==> src/rtl/hazard_unit.sv <==
// -----------------------------------------------------------------------------
// hazard_unit
//   Pipeline control for the 5-stage MIPS core. It covers the hazards that
//   operand forwarding cannot resolve: load-use, branch operands still in
//   flight in EX, and data-memory wait states. It drives the latch
//   enable/flush controls and the PC enable, and tracks the memory-wait
//   state, a deferred IF/ID flush and a sticky halt.
//
// Ports
//   CLK, RST                      core clock, asynchronous active-high reset
//   ihit, dhit                    fetch / data access completes this cycle
//   mem_dREN, mem_dWEN            MEM-stage instruction reads / writes dmem
//   mem_rfWEN, mem_dest           MEM-stage register write and destination
//   ex_dREN, ex_rfWEN, ex_dest    EX-stage load flag, register write, destination
//   dec_rs, dec_rt, dec_uses_rt   decode-stage source registers
//   dec_branch, dec_redirect      decode BEQ/BNE, taken branch/jump resolved
//   wb_halt                       HALT reached WB
//   pc_en                         PC update enable
//   ifid_en..memwb_en             pipeline latch enables
//   ifid_flush, idex_flush        synchronous bubble insert
//   halted                        sticky halt indication
//
// Optional feature (macro HAZARD_PERF_CNT_EN)
//   Adds the saturating counters stall_cycles, dwait_cycles and flush_count.
// -----------------------------------------------------------------------------
module hazard_unit #(
  parameter int REG_W = 5,
  parameter int CNT_W = 32
) (
  input  logic             CLK,
  input  logic             RST,
  input  logic             ihit,
  input  logic             dhit,
  input  logic             mem_dREN,
  input  logic             mem_dWEN,
  input  logic             mem_rfWEN,
  input  logic [REG_W-1:0] mem_dest,
  input  logic             ex_dREN,
  input  logic             ex_rfWEN,
  input  logic [REG_W-1:0] ex_dest,
  input  logic [REG_W-1:0] dec_rs,
  input  logic [REG_W-1:0] dec_rt,
  input  logic             dec_uses_rt,
  input  logic             dec_branch,
  input  logic             dec_redirect,
  input  logic             wb_halt,
  output logic             pc_en,
  output logic             ifid_en,
  output logic             idex_en,
  output logic             exmem_en,
  output logic             memwb_en,
  output logic             ifid_flush,
  output logic             idex_flush,
  output logic             halted
`ifdef HAZARD_PERF_CNT_EN
  ,
  output logic [CNT_W-1:0] stall_cycles,
  output logic [CNT_W-1:0] dwait_cycles,
  output logic [CNT_W-1:0] flush_count
`endif
);

  typedef enum logic [1:0] {RUN, DWAIT, HALT} state_t;

  state_t state;
  logic   flush_pend;

  // Hazard terms
  logic dmem_req, lu, ml, bh, dstall;
  logic run_dwait;   // RUN cycle frozen by an outstanding data access
  logic run_stall;   // RUN cycle stalled by dstall or an ihit wait
  logic set_pend;

  assign dmem_req = mem_dREN | mem_dWEN;

  assign lu = ex_dREN & ex_rfWEN & (ex_dest != '0) &
              ((ex_dest == dec_rs) | (dec_uses_rt & (ex_dest == dec_rt)));

  // The MEM-stage forward carries the ALU result, not load data, so a load
  // sitting in MEM still blocks its consumer: load-use costs two bubbles.
  assign ml = mem_dREN & mem_rfWEN & (mem_dest != '0) &
              ((mem_dest == dec_rs) | (dec_uses_rt & (mem_dest == dec_rt)));

  assign bh = dec_branch & ex_rfWEN & (ex_dest != '0) &
              ((ex_dest == dec_rs) | (ex_dest == dec_rt));

  assign dstall = ml | lu | bh;

  assign run_dwait = !RST && !wb_halt && (state == RUN) && dmem_req && !dhit;
  assign run_stall = !RST && !wb_halt && (state == RUN) && !(dmem_req && !dhit) &&
                     (dstall || !ihit);

  // A redirect seen while fetch is stalled must still kill the wrong-path
  // instruction once IF/ID next loads. Redirects during dstall are dropped:
  // decode re-resolves the branch after the stall.
  assign set_pend = !RST && !wb_halt && (state == RUN) && dec_redirect &&
                    !ihit && !dstall;

  // NOTE: every output gets a default at the top of the block so no path
  // leaves one unassigned, which would otherwise infer a latch.
  always_comb begin
    pc_en      = 1'b0;
    ifid_en    = 1'b0;
    idex_en    = 1'b0;
    exmem_en   = 1'b0;
    memwb_en   = 1'b0;
    ifid_flush = 1'b0;
    idex_flush = 1'b0;
    if (!RST && !wb_halt) begin
      unique case (state)
        RUN: begin
          if (dmem_req && !dhit) begin
            // whole pipe frozen until the data access completes
          end else if (dstall || !ihit) begin
            // Hold PC and IF/ID; ID/EX loads a bubble (the flush acts
            // through the latch, so it stays enabled); downstream drains.
            idex_en    = 1'b1;
            exmem_en   = 1'b1;
            memwb_en   = 1'b1;
            idex_flush = 1'b1;
          end else begin
            pc_en      = 1'b1;
            ifid_en    = 1'b1;
            idex_en    = 1'b1;
            exmem_en   = 1'b1;
            memwb_en   = 1'b1;
            ifid_flush = dec_redirect | flush_pend;
          end
        end
        DWAIT: begin
          pc_en      = dhit;
          ifid_en    = dhit;
          idex_en    = dhit;
          exmem_en   = dhit;
          memwb_en   = dhit;
          ifid_flush = dhit & (dec_redirect | flush_pend);
        end
        default: ;  // HALT: everything held
      endcase
    end
  end

  // NOTE: state registers use non-blocking assignments so every flop samples
  // the pre-edge values, independent of statement order.
  always_ff @(posedge CLK or posedge RST) begin
    if (RST) begin
      state      <= RUN;
      flush_pend <= 1'b0;
      halted     <= 1'b0;
    end else if (wb_halt) begin
      state  <= HALT;
      halted <= 1'b1;
    end else begin
      unique case (state)
        RUN:     if (dmem_req && !dhit) state <= DWAIT;
        DWAIT:   if (dhit)              state <= RUN;
        default: state <= HALT;
      endcase
      if (ifid_flush)    flush_pend <= 1'b0;
      else if (set_pend) flush_pend <= 1'b1;
    end
  end

`ifdef HAZARD_PERF_CNT_EN
  logic dwait_inc;
  assign dwait_inc = run_dwait ||
                     (!RST && !wb_halt && (state == DWAIT) && !dhit);

  // Counters only step on cycles that cannot occur in HALT, so they freeze
  // there without an explicit state check.
  always_ff @(posedge CLK or posedge RST) begin
    if (RST) begin
      stall_cycles <= '0;
      dwait_cycles <= '0;
      flush_count  <= '0;
    end else begin
      if (run_stall && (stall_cycles != '1)) stall_cycles <= stall_cycles + CNT_W'(1);
      if (dwait_inc && (dwait_cycles != '1)) dwait_cycles <= dwait_cycles + CNT_W'(1);
      if (ifid_flush && (flush_count != '1)) flush_count  <= flush_count + CNT_W'(1);
    end
  end
`else
  logic unused_run;
  assign unused_run = run_dwait ^ run_stall;
`endif

endmodule

==> config.mk <==
export PLATFORM = asap7
export DESIGN_NAME = hazard_unit
export DESIGN_NICKNAME = d
export VERILOG_FILES = /design/src/rtl/hazard_unit.sv
export SDC_FILE = /design/constraint.sdc
export NUM_CORES = 1
export LEC_CHECK = 0
export ABC_AREA = 0
export BUFFER_PORTS_ARGS = -buffer_cell BUFx2_ASAP7_75t_R
export CAP_MARGIN = 20
export CORE_MARGIN = 1.2
export CORE_UTILIZATION = 41
export CORNER = BC
export CTS_BUF_LIST = BUFx4_ASAP7_75t_R BUFx8_ASAP7_75t_R
export DETAILED_ROUTE_END_ITERATION = 8
export PLACE_DENSITY = 0.86
export SETUP_SLACK_MARGIN = 30.0
export SYNTH_ARGS = -nofsm -noshare
export SYNTH_HDL_FRONTEND = slang
export SYNTH_SLANG_ARGS = --single-unit
==> constraint.sdc <==
# times in ps, capacitances in fF
create_clock -name CLK -period 220 [get_ports CLK]
set_clock_uncertainty 20 [all_clocks]
set_input_delay 44 -clock CLK [delete_from_list [all_inputs] [get_ports CLK]]
set_output_delay 44 -clock CLK [all_outputs]
set_load 1 [all_outputs]
==> results.rst, run 1 <==
.. list-table::
   :header-rows: 1

   * - Metric
     - Value
   * - Outcome
     - complete, but fails checks
   * - Violated checks
     - setup timing
   * - Total power
     - 0.125 mW
   * - Routed via count divided by cell count
     - 5.58
   * - Number of instances in the synthesized netlist
     - 66
   * - Final antenna diode count
     - 0
   * - Global routing usage on M3
     - 11.5%
   * - Post-detailed-route wirelength per cell
     - 1.59 microns
   * - Path class of the lowest-slack min-delay path
     - input port to async pin
   * - CTS clk-pin slew, worst paths
     - 7 ps
   * - Total congestion overflow
     - 0
   * - Max stage delay on crit path
     - 27 ps
   * - Layout cell share with drive strength beyond 1
     - 65.0%
   * - Busiest layer in global routing
     - M3
   * - Placed wire-length estimate after detailed placement
     - 195 microns
   * - Synth Register Bits
     - 4
   * - Vias in the first global route
     - 868
   * - Final Worst Setup Slack
     - -18.4 ps
   * - Vias
     - 831
   * - GR Util M2
     - 10.3%
   * - Filler Cells Inserted
     - 94
   * - R2r endpoint
     - flush_pend
   * - Net count of the finished layout
     - 152
   * - Share of the clock period used by the worst path
     - 108%
   * - Final instance area
     - 15.0 sq um
   * - Number of I/O port buffers
     - 40
   * - Total global routing track utilization
     - 5.76%
   * - Insertion delay of the later-clocked pin in the worst-skew pair
     - 33 ps
   * - Standard cell area after detailed placement
     - 12.7 sq um
   * - Sum of routed wire length over all layers
     - 237 microns
   * - Max-Cap Viols
     - 0
   * - Length of the first detailed-routing pass in iterations
     - 2
   * - Worst IR Drop VDD
     - 0.00240 V
   * - Distinct cells, synth
     - 23
   * - Core Box Area
     - 19.6 sq um
   * - Width of the die
     - 7.00 microns
   * - Worst setup path start
     - dec_rs[3]
   * - Final-report hold violation count
     - 0
   * - Cell row count
     - 16
   * - Post-CTS Hold Fix Bufs
     - 0
   * - Number of H-tree levels
     - 1
   * - Die extent in y
     - 7.00 microns
   * - Number of clock sinks
     - 4
   * - Number of DRC violations after detailed-routing iteration 0
     - 6
   * - Clock Tree Root
     - BUFx4
   * - Startpoint of the worst-slack reg-to-reg timing path
     - state[0]
   * - Cell depth of the worst flop-to-flop path
     - 6
   * - Pin count of the biggest net entering global routing
     - 5
   * - Area of the mapped netlist
     - 8.69 sq um
   * - Number of buffers on the longest clock path
     - 2
   * - Mean post-synth cell area
     - 0.132 sq um
   * - Headroom to the max-slew limit
     - 91.9%
   * - Final min period
     - 238 ps
   * - Setup repair after global routing missed its margin
     - true
   * - Power density relative to cell area
     - 8330 mW/mm^2
   * - Setup-failing EPs final
     - 4
   * - Data required time at the worst endpoint
     - 156 ps
   * - Destination of the critical timing path
     - ifid_en
   * - Placer's final routability congestion estimate
     - 0.492
   * - First-pass GRT wire length
     - 361 microns
   * - Critical path's slowest cell
     - AND5x1
   * - Clock buffers created by TritonCTS
     - 3
   * - Total leakage power
     - 11.3 nW
   * - Crit Path Class
     - input port to output port
   * - Tightest Pin Transition
     - 25.9 ps
   * - Nature of the critical path startpoint
     - input port
   * - DRC violation count after routing
     - 0
   * - Post-route ant nets
     - 0
   * - Capturing element type of the critical path
     - output port
   * - Top-Level Pins
     - 41
   * - Clock tree from TritonCTS
     - done
   * - Layout area overhead
     - 73.0%
   * - Number of warnings reported in the yosys synthesis log
     - 1
   * - Final-report max-slew violation count
     - 0
   * - Flop2flop setup slack
     - 49 ps
   * - Die area
     - 49.0 sq um
   * - Worst EP arrival
     - 174 ps
   * - Highest achievable clock rate
     - 4190 MHz
   * - Critical Path, Cell by Cell
     - BUFx6f -> XNOR2x2 -> AND5x1 -> AO21x2 -> AOI22x1 -> AO21x1 -> AND2x2 -> BUFx3
   * - Crit path max fanout
     - 4
   * - Part of the Yosys area used for sequential elements
     - 17.4%
   * - M4 GRT Util
     - 2.02%
   * - Initial core utilization
     - 44.3%
==> repair_timing <==
item / 4_1_cts / 5_1_grt
endpoints found under the setup margin: 7 / 7
resized for setup: 38 / 21
pin swaps: 12 / 12
setup buffers: 5 / 0
==> routing by layer <==
metal	routed length [microns]	vias up	part of all wire, %
M1	-	312	-
M2	71	412	30
M3	110	77	46
M4	27	30	11
M5	27	0	11
M6	0	0	0
M7	0	-	0
==> per-stage QoR <==
stage                     std cells  setup TNS (ps)  utilization [%]  setup WS, ps  hold WS [ps]
after floorplan                  69           -5.70                -         -5.70          14.4
after global placement          141           -93.0             64.6         -24.7          15.4
after detailed placement        141           -93.9             64.6         -25.5          16.2
after CTS                       149           -75.1             73.3         -20.7          2.07
after global routing            149           -90.5             76.7         -23.3          2.63
final                           149           -67.9             76.7         -18.4          2.38
==> cell usage after synthesis (all sizes together) <==
library cell | n | area share [%]
AND2 | 3 | 3.0
TIEHI | 1 | 0.50
OA22 | 1 | 1.7
OA21 | 1 | 1.2
OA211 | 2 | 2.7
NAND2 | 3 | 3.0
XNOR2 | 20 | 38
OR5 | 2 | 2.7
BUF | 4 | 4.2
AO21 | 4 | 4.4
AND4 | 4 | 4.7
AND3 | 3 | 3.0
OR2 | 1 | 1.0
AND5 | 2 | 2.7
NOR2 | 3 | 3.7
DFFASRHQN | 4 | 17
AOI21 | 1 | 1.3
AOI22 | 1 | 1.7
INV | 6 | 3.0
==> cells in the final DEF, fill, tap and decap left out, types with 2 or more instances in the layout <==
cell type,count
BUFx6f,13
DFFASRHQNx1,4
BUFx4f,5
OR5x1,2
TIEHIx1,4
INVx1,6
BUFx12f,2
XNOR2x1,7
AND5x1,2
NAND2x1,3
NOR2x1,2
OA211x2,2
AND4x1,4
AO21x2,2
AND3x1,3
AO21x1,2
BUFx3,15
AND2x2,3
XNOR2x2,13
BUFx2,14
BUFx4,3
==> layout make-up <==
cell class / count / area (sq um) / share of cell area (%)
Multi-Input combinational cell: 51 / 6.50 / 43.3
Timing Repair Buffer: 49 / 5.34 / 35.5
Sequential cell: 4 / 1.52 / 10.1
Tap cell: 32 / 0.933 / 6.21
Clock buffer: 3 / 0.306 / 2.04
Inverter: 6 / 0.262 / 1.75
Tie cell: 4 / 0.175 / 1.16
==> worst min-delay path by stage <==
stage / endpoint / cells after the start
after floorplan: halted / 1
after global placement: halted / 1
after detailed placement: halted / 1
after CTS: state[1] / 3
after global routing: state[0] / 3
final: halted / 3
==> critical path: cells and delay by family <==
kind / cells / cell delay [ps]
and+or+nand+nor: 2 / 42
buffers and inverters: 2 / 23
AOI/OAI and AO/OA: 3 / 44
xor gates and xnor gates: 1 / 20
==> logic make-up (layout without fill, tap and decap cells) <==
logic type | after synthesis | in the layout | share of synthesized area (%)
AND/OR/NAND/NOR | 21 | 21 | 23.8
XOR/XNOR | 20 | 20 | 38.1
AO/OA/AOI/OAI | 10 | 10 | 12.9
buffers and inverters | 10 | 58 | 7.21
flip-flops | 4 | 4 | 17.4
other | 1 | 4 | 0.503
==> sequential cells by signal (all words and copies together) (netlist names) <==
signal and count:
state 2, flush_pend 1, halted 1
==> power breakdown <==
group          leakage [nW]  switching [mW]  internal (mW)  total [mW]
clock                 0.228          0.0103         0.0322      0.0425
combinational          10.6          0.0204         0.0430      0.0634
sequential            0.459               0         0.0193      0.0193
Note: power is estimated with default switching activity, not from simulation.
==> run 2, diff against run 1 <==
--- a/config.mk
+++ b/config.mk
@@ -8,6 +8,7 @@
 export ABC_AREA = 0
 export BUFFER_PORTS_ARGS = -buffer_cell BUFx2_ASAP7_75t_R
 export CAP_MARGIN = 20
+export CORE_ASPECT_RATIO = 1.1
 export CORE_MARGIN = 1.2
 export CORE_UTILIZATION = 41
 export CORNER = BC
@@ -15,6 +16,7 @@
 export DETAILED_ROUTE_END_ITERATION = 8
 export PLACE_DENSITY = 0.86
 export SETUP_SLACK_MARGIN = 30.0
+export SKIP_LAST_GASP = 1
 export SYNTH_ARGS = -nofsm -noshare
 export SYNTH_HDL_FRONTEND = slang
 export SYNTH_SLANG_ARGS = --single-unit
==> constraint.sdc (replaced) <==
# times in ps, capacitances in fF
create_clock -name CLK -period 220 [get_ports CLK]
set_clock_uncertainty 20 [all_clocks]
set_input_delay 44 -clock CLK [delete_from_list [all_inputs] [get_ports CLK]]
set_output_delay 44 -clock CLK [all_outputs]
set_load 0.5 [all_outputs]
==> run 2 against run 1 <==
The flow still finishes with violations (setup timing). First-iteration DRC count rose to 5.0 times the previous value. Clock-buffer cell count did not move. Sequential share of layout area down 0.11 points. Global-route usage grew 0.54 points. Hold slack gained 2.0 ps. Final cell count grew 1.3%. Critical path type unchanged. Largest power group unchanged.
==> results.rst, run 2 (synthesis gave the netlist of run 1 again) <==
.. list-table::
   :header-rows: 1

   * - Metric
     - Value
   * - Layout Cells excl Fill
     - 151 (+1.3%)
   * - Switching share of total power
     - 25.0% (+0.50 points)
   * - DRC violation count after routing
     - 0 (unchanged)
   * - Tightest Pin Transition
     - 26.6 ps (+0.702 ps)
   * - Worst IR Drop VDD
     - 0.00203 V (-15%)
   * - R2r endpoint
     - flush_pend
   * - Share of the clock period used by the worst path
     - 110% (+1.2 points)
   * - Sum of routed wire length over all layers
     - 263 microns (+11%)
   * - Final-report hold violation count
     - 0 (unchanged)
   * - Vias
     - 849 (+2.2%)
   * - Routed via count divided by cell count
     - 5.62 (+0.81%)
   * - Largest reg by FF count
     - state
   * - Die extent in y
     - 7.23 microns (+3.2%)
   * - Insertion delay of the later-clocked pin in the worst-skew pair
     - 33 ps (about the same)
   * - M4 WL
     - 32 microns (+19%)
   * - Path class of the lowest-slack min-delay path
     - input port to async pin
   * - Number of buffers on the longest clock path
     - 2 (unchanged)
   * - Core Box Area
     - 19.8 sq um (+1.2%)
   * - Power spent charging and discharging nets
     - 0.0316 mW (+3.0%)
   * - Power density relative to cell area
     - 8320 mW/mm^2 (about the same)
   * - Final-report max-slew violation count
     - 0 (unchanged)
   * - Wire length on M2
     - 63 microns (-11%)
   * - Pin count of the biggest net entering global routing
     - 5 (unchanged)
   * - Setup repair after global routing missed its margin
     - true
   * - Data required time at the worst endpoint
     - 156 ps (about the same)
   * - Number of H-tree levels
     - 1 (unchanged)
   * - Clock Tree Root
     - BUFx4
   * - Clock tree from TritonCTS
     - done
   * - Post-CTS Hold Fix Bufs
     - 0 (unchanged)
   * - Cell row count
     - 17 (+1)
   * - Final min period
     - 241 ps (+2.69 ps)
   * - Nature of the critical path startpoint
     - input port
   * - Width of the die
     - 6.79 microns (-3.1%)
   * - Standard cell area after detailed placement
     - 12.7 sq um (+0.46%)
   * - Clk network pwr share
     - 33.7% (-0.3 points)
   * - Sequential cell fraction of total power
     - 15.2% (-0.2 points)
   * - Worst EP arrival
     - 177 ps (+3 ps)
   * - Startpoint of the worst-slack reg-to-reg timing path
     - state[0]
   * - Outcome
     - complete, but fails checks
   * - Placed wire-length estimate after detailed placement
     - 195 microns (-0.26%)
   * - Internal Pwr Total
     - 0.0948 mW (+0.31%)
   * - Setup-failing EPs final
     - 4 (unchanged)
   * - Top-Level Pins
     - 41 (unchanged)
   * - Net count of the finished layout
     - 152 (unchanged)
   * - Core occupancy in the finished layout
     - 76.6% (-0.094 points)
   * - Number of DRC violations after detailed-routing iteration 0
     - 30 (+24)
   * - Post-detailed-route wirelength per cell
     - 1.74 microns (+9.5%)
   * - Post-Place Worst Slack
     - -25.2 ps (+0.311 ps)
   * - Filler Cells Inserted
     - 90 (-4.3%)
   * - Crit path max fanout
     - 4 (unchanged)
   * - Total global routing track utilization
     - 6.30% (+0.54 points)
   * - Total leakage power
     - 11.4 nW (+1.2%)
   * - M3 routed WL
     - 133 microns (+21%)
   * - Crit Path Class
     - input port to output port
   * - Flop2flop setup slack
     - 50 ps (about the same)
   * - Capturing element type of the critical path
     - output port
   * - Violated checks
     - setup timing
   * - Highest achievable clock rate
     - 4150 MHz (-1.1%)
   * - Length of the first detailed-routing pass in iterations
     - 2 (unchanged)
   * - Final Worst Setup Slack
     - -21.1 ps (-2.69 ps)
   * - Number of flip-flops under the largest register name
     - 2 (unchanged)
   * - Max-Cap Viols
     - 0 (unchanged)
   * - Layout cell share with drive strength beyond 1
     - 66.7% (+1.7 points)
   * - Leading cell type in the layout, fill and taps excluded
     - BUFx2
   * - Headroom to the max-slew limit
     - 91.7% (-0.22 points)
   * - Initial core utilization
     - 43.8% (-0.52 points)
   * - Total congestion overflow
     - 0 (unchanged)
   * - Die area
     - 49.1 sq um (about the same)
   * - Most frequent cells in the layout
     - 15 x BUFx2, 13 x XNOR2x2, 13 x BUFx3, 13 x BUFx6f, 7 x XNOR2x1
   * - Final antenna diode count
     - 0 (unchanged)
   * - Number of I/O port buffers
     - 40 (unchanged)
   * - Number of clock sinks
     - 4 (unchanged)
   * - CTS clk-pin slew, worst paths
     - 7 ps (about the same)
   * - Combinational share of power
     - 51.1% (+0.4 points)
   * - Vias in the first global route
     - 919 (+5.9%)
   * - Clock buffers created by TritonCTS
     - 3 (unchanged)
   * - First-pass GRT wire length
     - 381 microns (+5.5%)
   * - Total instance count after detailed placement
     - 143 (+1.4%)
   * - Final instance area
     - 15.2 sq um (+1.1%)
   * - Placer's final routability congestion estimate
     - 0.487 (-1.0%)
   * - Post-route ant nets
     - 0 (unchanged)
   * - Layout area overhead
     - 74.8%
   * - Cell depth of the worst flop-to-flop path
     - 6 (unchanged)
   * - Largest regs
     - state (2), flush_pend (1), halted (1)
## run 2: layout make-up
cell class	count	area [sq um]	share of cell area (%)
Clock buffer	3	0.306	2.02
Tie cell	4	0.175	1.15
Inverter	6	0.262	1.73
Sequential cell	4	1.52	9.98
Tap cell	34	0.991	6.53
Multi-Input combinational cell	51	6.59	43.4
Timing Repair Buffer	49	5.35	35.2
## run 2: per-stage QoR
step,hold slack [ps],total power [mW],TNS (ps)
after global routing,4.96,0.131,-103
after floorplan,14.4,0.0500,-3.98
after global placement,15.4,0.0723,-89.9
after CTS,2.42,0.120,-77.1
after detailed placement,17.1,0.0729,-92.2
final,4.39,0.126,-78.8
## run 2: critical path, cell delays in order
cell	delay (ps)
BUFx4f	11
XNOR2x2	20
AND4x1	24
AO21x2	17
AOI22x1	14
AO21x1	19
AND2x2	15
BUFx3	12
## run 2: power by group through the flow
stage	Clock [mW]	Combinational (mW)	Sequential (mW)
floorplan	0	0.0305	0.0195
global placement	0	0.0527	0.0196
detailed placement	0	0.0534	0.0196
CTS	0.0427	0.0583	0.0193
global route	0.0447	0.0667	0.0192
finish	0.0425	0.0646	0.0193
## run 2: metal layers
| metal | share of wire (%) | global-route usage, % | up-vias |
|---|---|---|---|
| M4 | 12 | 1.97 | 29 |
| M1 | - | - | 314 |
| M5 | 13 | 5.04 | 0 |
| M7 | 0 | 0 | - |
| M2 | 24 | 10.4 | 426 |
| M3 | 51 | 13.4 | 80 |
| M6 | 0 | 0 | 0 |
## run 2: what timing repair did
| item | CTS | global route |
|---|---|---|
| gates resized for setup | 33 | 28 |
| pin swaps | 8 | 23 |
| setup buffers | 5 | 0 |
| endpoints found under the setup margin | 7 | 7 |
| gates cloned | 0 | 0 |
## run 2: how the worst max path moves through the flow
stage          depth (start not counted)  slack [ps]        start         end
6_report                               8         -21    dec_rt[1]     ifid_en
5_1_grt                                8         -25    dec_rs[1]  idex_flush
4_1_cts                                7         -21   ex_dest[4]     ifid_en
3_5_place_dp                           8         -25  mem_dest[4]  idex_flush
3_3_place_gp                           8         -24  mem_dest[4]  idex_flush
2_1_floorplan                          7          -4    dec_rs[3]       pc_en
==> run 3, diff against run 2 <==
--- a/config.mk
+++ b/config.mk
@@ -15,6 +15,7 @@
 export CTS_BUF_LIST = BUFx4_ASAP7_75t_R BUFx8_ASAP7_75t_R
 export DETAILED_ROUTE_END_ITERATION = 8
 export PLACE_DENSITY = 0.86
+export REMOVE_ABC_BUFFERS = 1
 export SETUP_SLACK_MARGIN = 30.0
 export SKIP_LAST_GASP = 1
 export SYNTH_ARGS = -nofsm -noshare
==> constraint.sdc (replaced) <==
# times in ps, capacitances in fF
create_clock -name CLK -period 220 [get_ports CLK]
set_clock_uncertainty 20 [all_clocks]
set_input_delay 22 -clock CLK [delete_from_list [all_inputs] [get_ports CLK]]
set_output_delay 22 -clock CLK [all_outputs]
set_load 0.5 [all_outputs]
==> run 3 against run 2 <==
The flow now finishes without violations. Final area fell by 0.29%. Critical path depth fell by 4. First-iteration DRC count fell by 70%. Die area did not move. Sequential share of layout area barely moved. Hold slack improved by 2.6 ps. Final cell count rose by 3.3%. Fmax rose by 17%. Critical path type is now flop to output port. Largest cell class unchanged. Largest power group unchanged.
==> results.rst, run 3 (synthesis gave the netlist of run 1 again) <==
.. list-table::
   :header-rows: 1

   * - Metric
     - Value
   * - First-pass GRT wire length
     - 375 microns (-1.6%)
   * - Post-Place Worst Slack
     - 13.8 ps (+39.0 ps)
   * - Largest regs
     - state (2), flush_pend (1), halted (1)
   * - Die extent in y
     - 7.23 microns (unchanged)
   * - Leading cell type in the layout, fill and taps excluded
     - BUFx2
   * - Number of flip-flops under the largest register name
     - 2 (unchanged)
   * - Final antenna diode count
     - 0 (unchanged)
   * - Number of DRC violations after detailed-routing iteration 0
     - 9 (-70%)
   * - Cell row count
     - 17 (unchanged)
   * - Net count of the finished layout
     - 157 (+3.3%)
   * - Outcome
     - finished clean
   * - Data required time at the worst endpoint
     - 178 ps (+22 ps)
   * - CTS clk-pin slew, worst paths
     - 7 ps (about the same)
   * - Initial core utilization
     - 43.8% (unchanged)
   * - Layout Cells excl Fill
     - 156 (+3.3%)
   * - Setup TNS after final layout
     - 0 ps (+78.8 ps)
   * - Clock tree from TritonCTS
     - done
   * - Number of clock sinks
     - 4 (unchanged)
   * - Highest achievable clock rate
     - 4850 MHz (+17%)
   * - Total power
     - 0.127 mW (+0.44%)
   * - Number of I/O port buffers
     - 40 (unchanged)
   * - Crit path max fanout
     - 4 (unchanged)
   * - Layout area overhead
     - 74.3%
   * - Routed via count divided by cell count
     - 5.17 (-8.0%)
   * - Final Worst Setup Slack
     - 14.0 ps (+35.1 ps)
   * - Total congestion overflow
     - 0 (unchanged)
   * - Headroom to the max-slew limit
     - 91.1% (-0.59 points)
   * - Vias
     - 807 (-4.9%)
   * - Layout cell share with drive strength beyond 1
     - 66.4% (-0.27 points)
   * - Nature of the critical path startpoint
     - flop
   * - Die area
     - 49.1 sq um (unchanged)
   * - Total global routing track utilization
     - 6.07% (-0.23 points)
   * - Setup-failing EPs final
     - 0 (-4)
   * - Largest reg by FF count
     - state
   * - Pin count of the biggest net entering global routing
     - 5 (unchanged)
   * - Standard cell area after detailed placement
     - 12.4 sq um (-2.8%)
   * - Sum of routed wire length over all layers
     - 239 microns (-9.1%)
   * - Power density relative to cell area
     - 8380 mW/mm^2 (+0.73%)
   * - Number of H-tree levels
     - 1 (unchanged)
   * - Clock Tree Root
     - BUFx4
   * - Tightest Pin Transition
     - 28.5 ps (+1.88 ps)
   * - Worst IR Drop VDD
     - 0.00341 V (+68%)
   * - Max-Cap Viols
     - 0 (unchanged)
   * - Vias in the first global route
     - 879 (-4.4%)
   * - Clock buffers created by TritonCTS
     - 3 (unchanged)
   * - DRC violation count after routing
     - 0 (unchanged)
   * - Crit Path Class
     - flop to output port
   * - Post-detailed-route wirelength per cell
     - 1.53 microns (-12%)
   * - Width of the die
     - 6.79 microns (unchanged)
   * - Final instance area
     - 15.1 sq um (-0.29%)
   * - Insertion delay of the later-clocked pin in the worst-skew pair
     - 32 ps (about the same)
   * - Total instance count after detailed placement
     - 139 (-2.8%)
   * - Post-route ant nets
     - 0 (unchanged)
   * - Number of buffers on the longest clock path
     - 2 (unchanged)
   * - Share of the clock period used by the worst path
     - 93.6% (-16 points)
   * - Length of the first detailed-routing pass in iterations
     - 4 (+2)
   * - Worst EP arrival
     - 164 ps (-13 ps)
   * - Final min period
     - 206 ps (-35.1 ps)
   * - Final-report max-slew violation count
     - 0 (unchanged)
   * - Top-Level Pins
     - 41 (unchanged)
   * - Placer's final routability congestion estimate
     - 0.462 (-5.0%)
   * - Capturing element type of the critical path
     - output port
   * - Total leakage power
     - 10.8 nW (-5.2%)
   * - Setup repair after global routing missed its margin
     - true
   * - Most frequent cells in the layout
     - 20 x BUFx2, 16 x BUFx3, 13 x XNOR2x2
   * - Final-report hold violation count
     - 0 (unchanged)
   * - Placed wire-length estimate after detailed placement
     - 190 microns (-2.7%)
   * - Core Box Area
     - 19.8 sq um (unchanged)
   * - Path class of the lowest-slack min-delay path
     - input port to async pin
## run 3: area by class of cell
class	count	area, sq um
clock buffers	3	0.306
fillers	91	4.68
inverters	6	0.262
multi-input cells	51	6.50
flip-flops and latches	4	1.52
well taps	34	0.991
tie cells	4	0.175
repair buffers	54	5.39
## run 3: worst max-delay path: stages, from the launching register on
cell and delay, ps:
DFFASRHQNx1 48, AO21x1 23, AND2x2 18, OA211x2 29
BUFx3 13
## run 3: per-layer routing
metal	routed length, microns	global-route usage [%]	part of all wire, %
M7	0	0	0
M6	0	0	0
M5	20	2.79	8.4
M4	30	2.32	13
M3	112	12.1	47
M2	76	12.5	32
## run 3: power by group
| group | internal, mW | switching, mW | total, mW |
|---|---|---|---|
| Sequential | 0.0192 | 0 | 0.0192 |
| Clock | 0.0322 | 0.0100 | 0.0423 |
| Combinational | 0.0445 | 0.0209 | 0.0654 |
| Total | 0.0960 | 0.0309 | 0.127 |
## run 3: path summary, 6_finish.rpt
| kind | slack (ps) | start | cells past startpoint | end |
|---|---|---|---|---|
| min in group CLK | 9 | ihit | 5 | flush_pend |
| max in group asynchronous | 161 | RST | 5 | halted |
| max reg2reg | 46 | state[0] | 5 | flush_pend |
| min | 7 | RST | 5 | flush_pend |
| max | 14 | state[0] | 4 | ifid_flush |
| min reg2reg | 16 | halted | 1 | halted |
## run 3: stage by stage
step                util (%)  hold slack, ps
floorplan                  -          -0.157
global placement        62.4            11.2
detailed placement      62.4            11.1
CTS                     75.2           0.153
global route            76.4            7.56
finish                  76.4            6.97
## run 3: repair_timing
item / in CTS / in global routing
endpoints found under the setup margin: 4 / 7
setup buffers: 5 / 2
hold buffers: 7 / 0
cloned: 0 / 0
resized for setup: 50 / 4
endpoints found under the hold margin: 8 / 0
pin swaps: 21 / 5
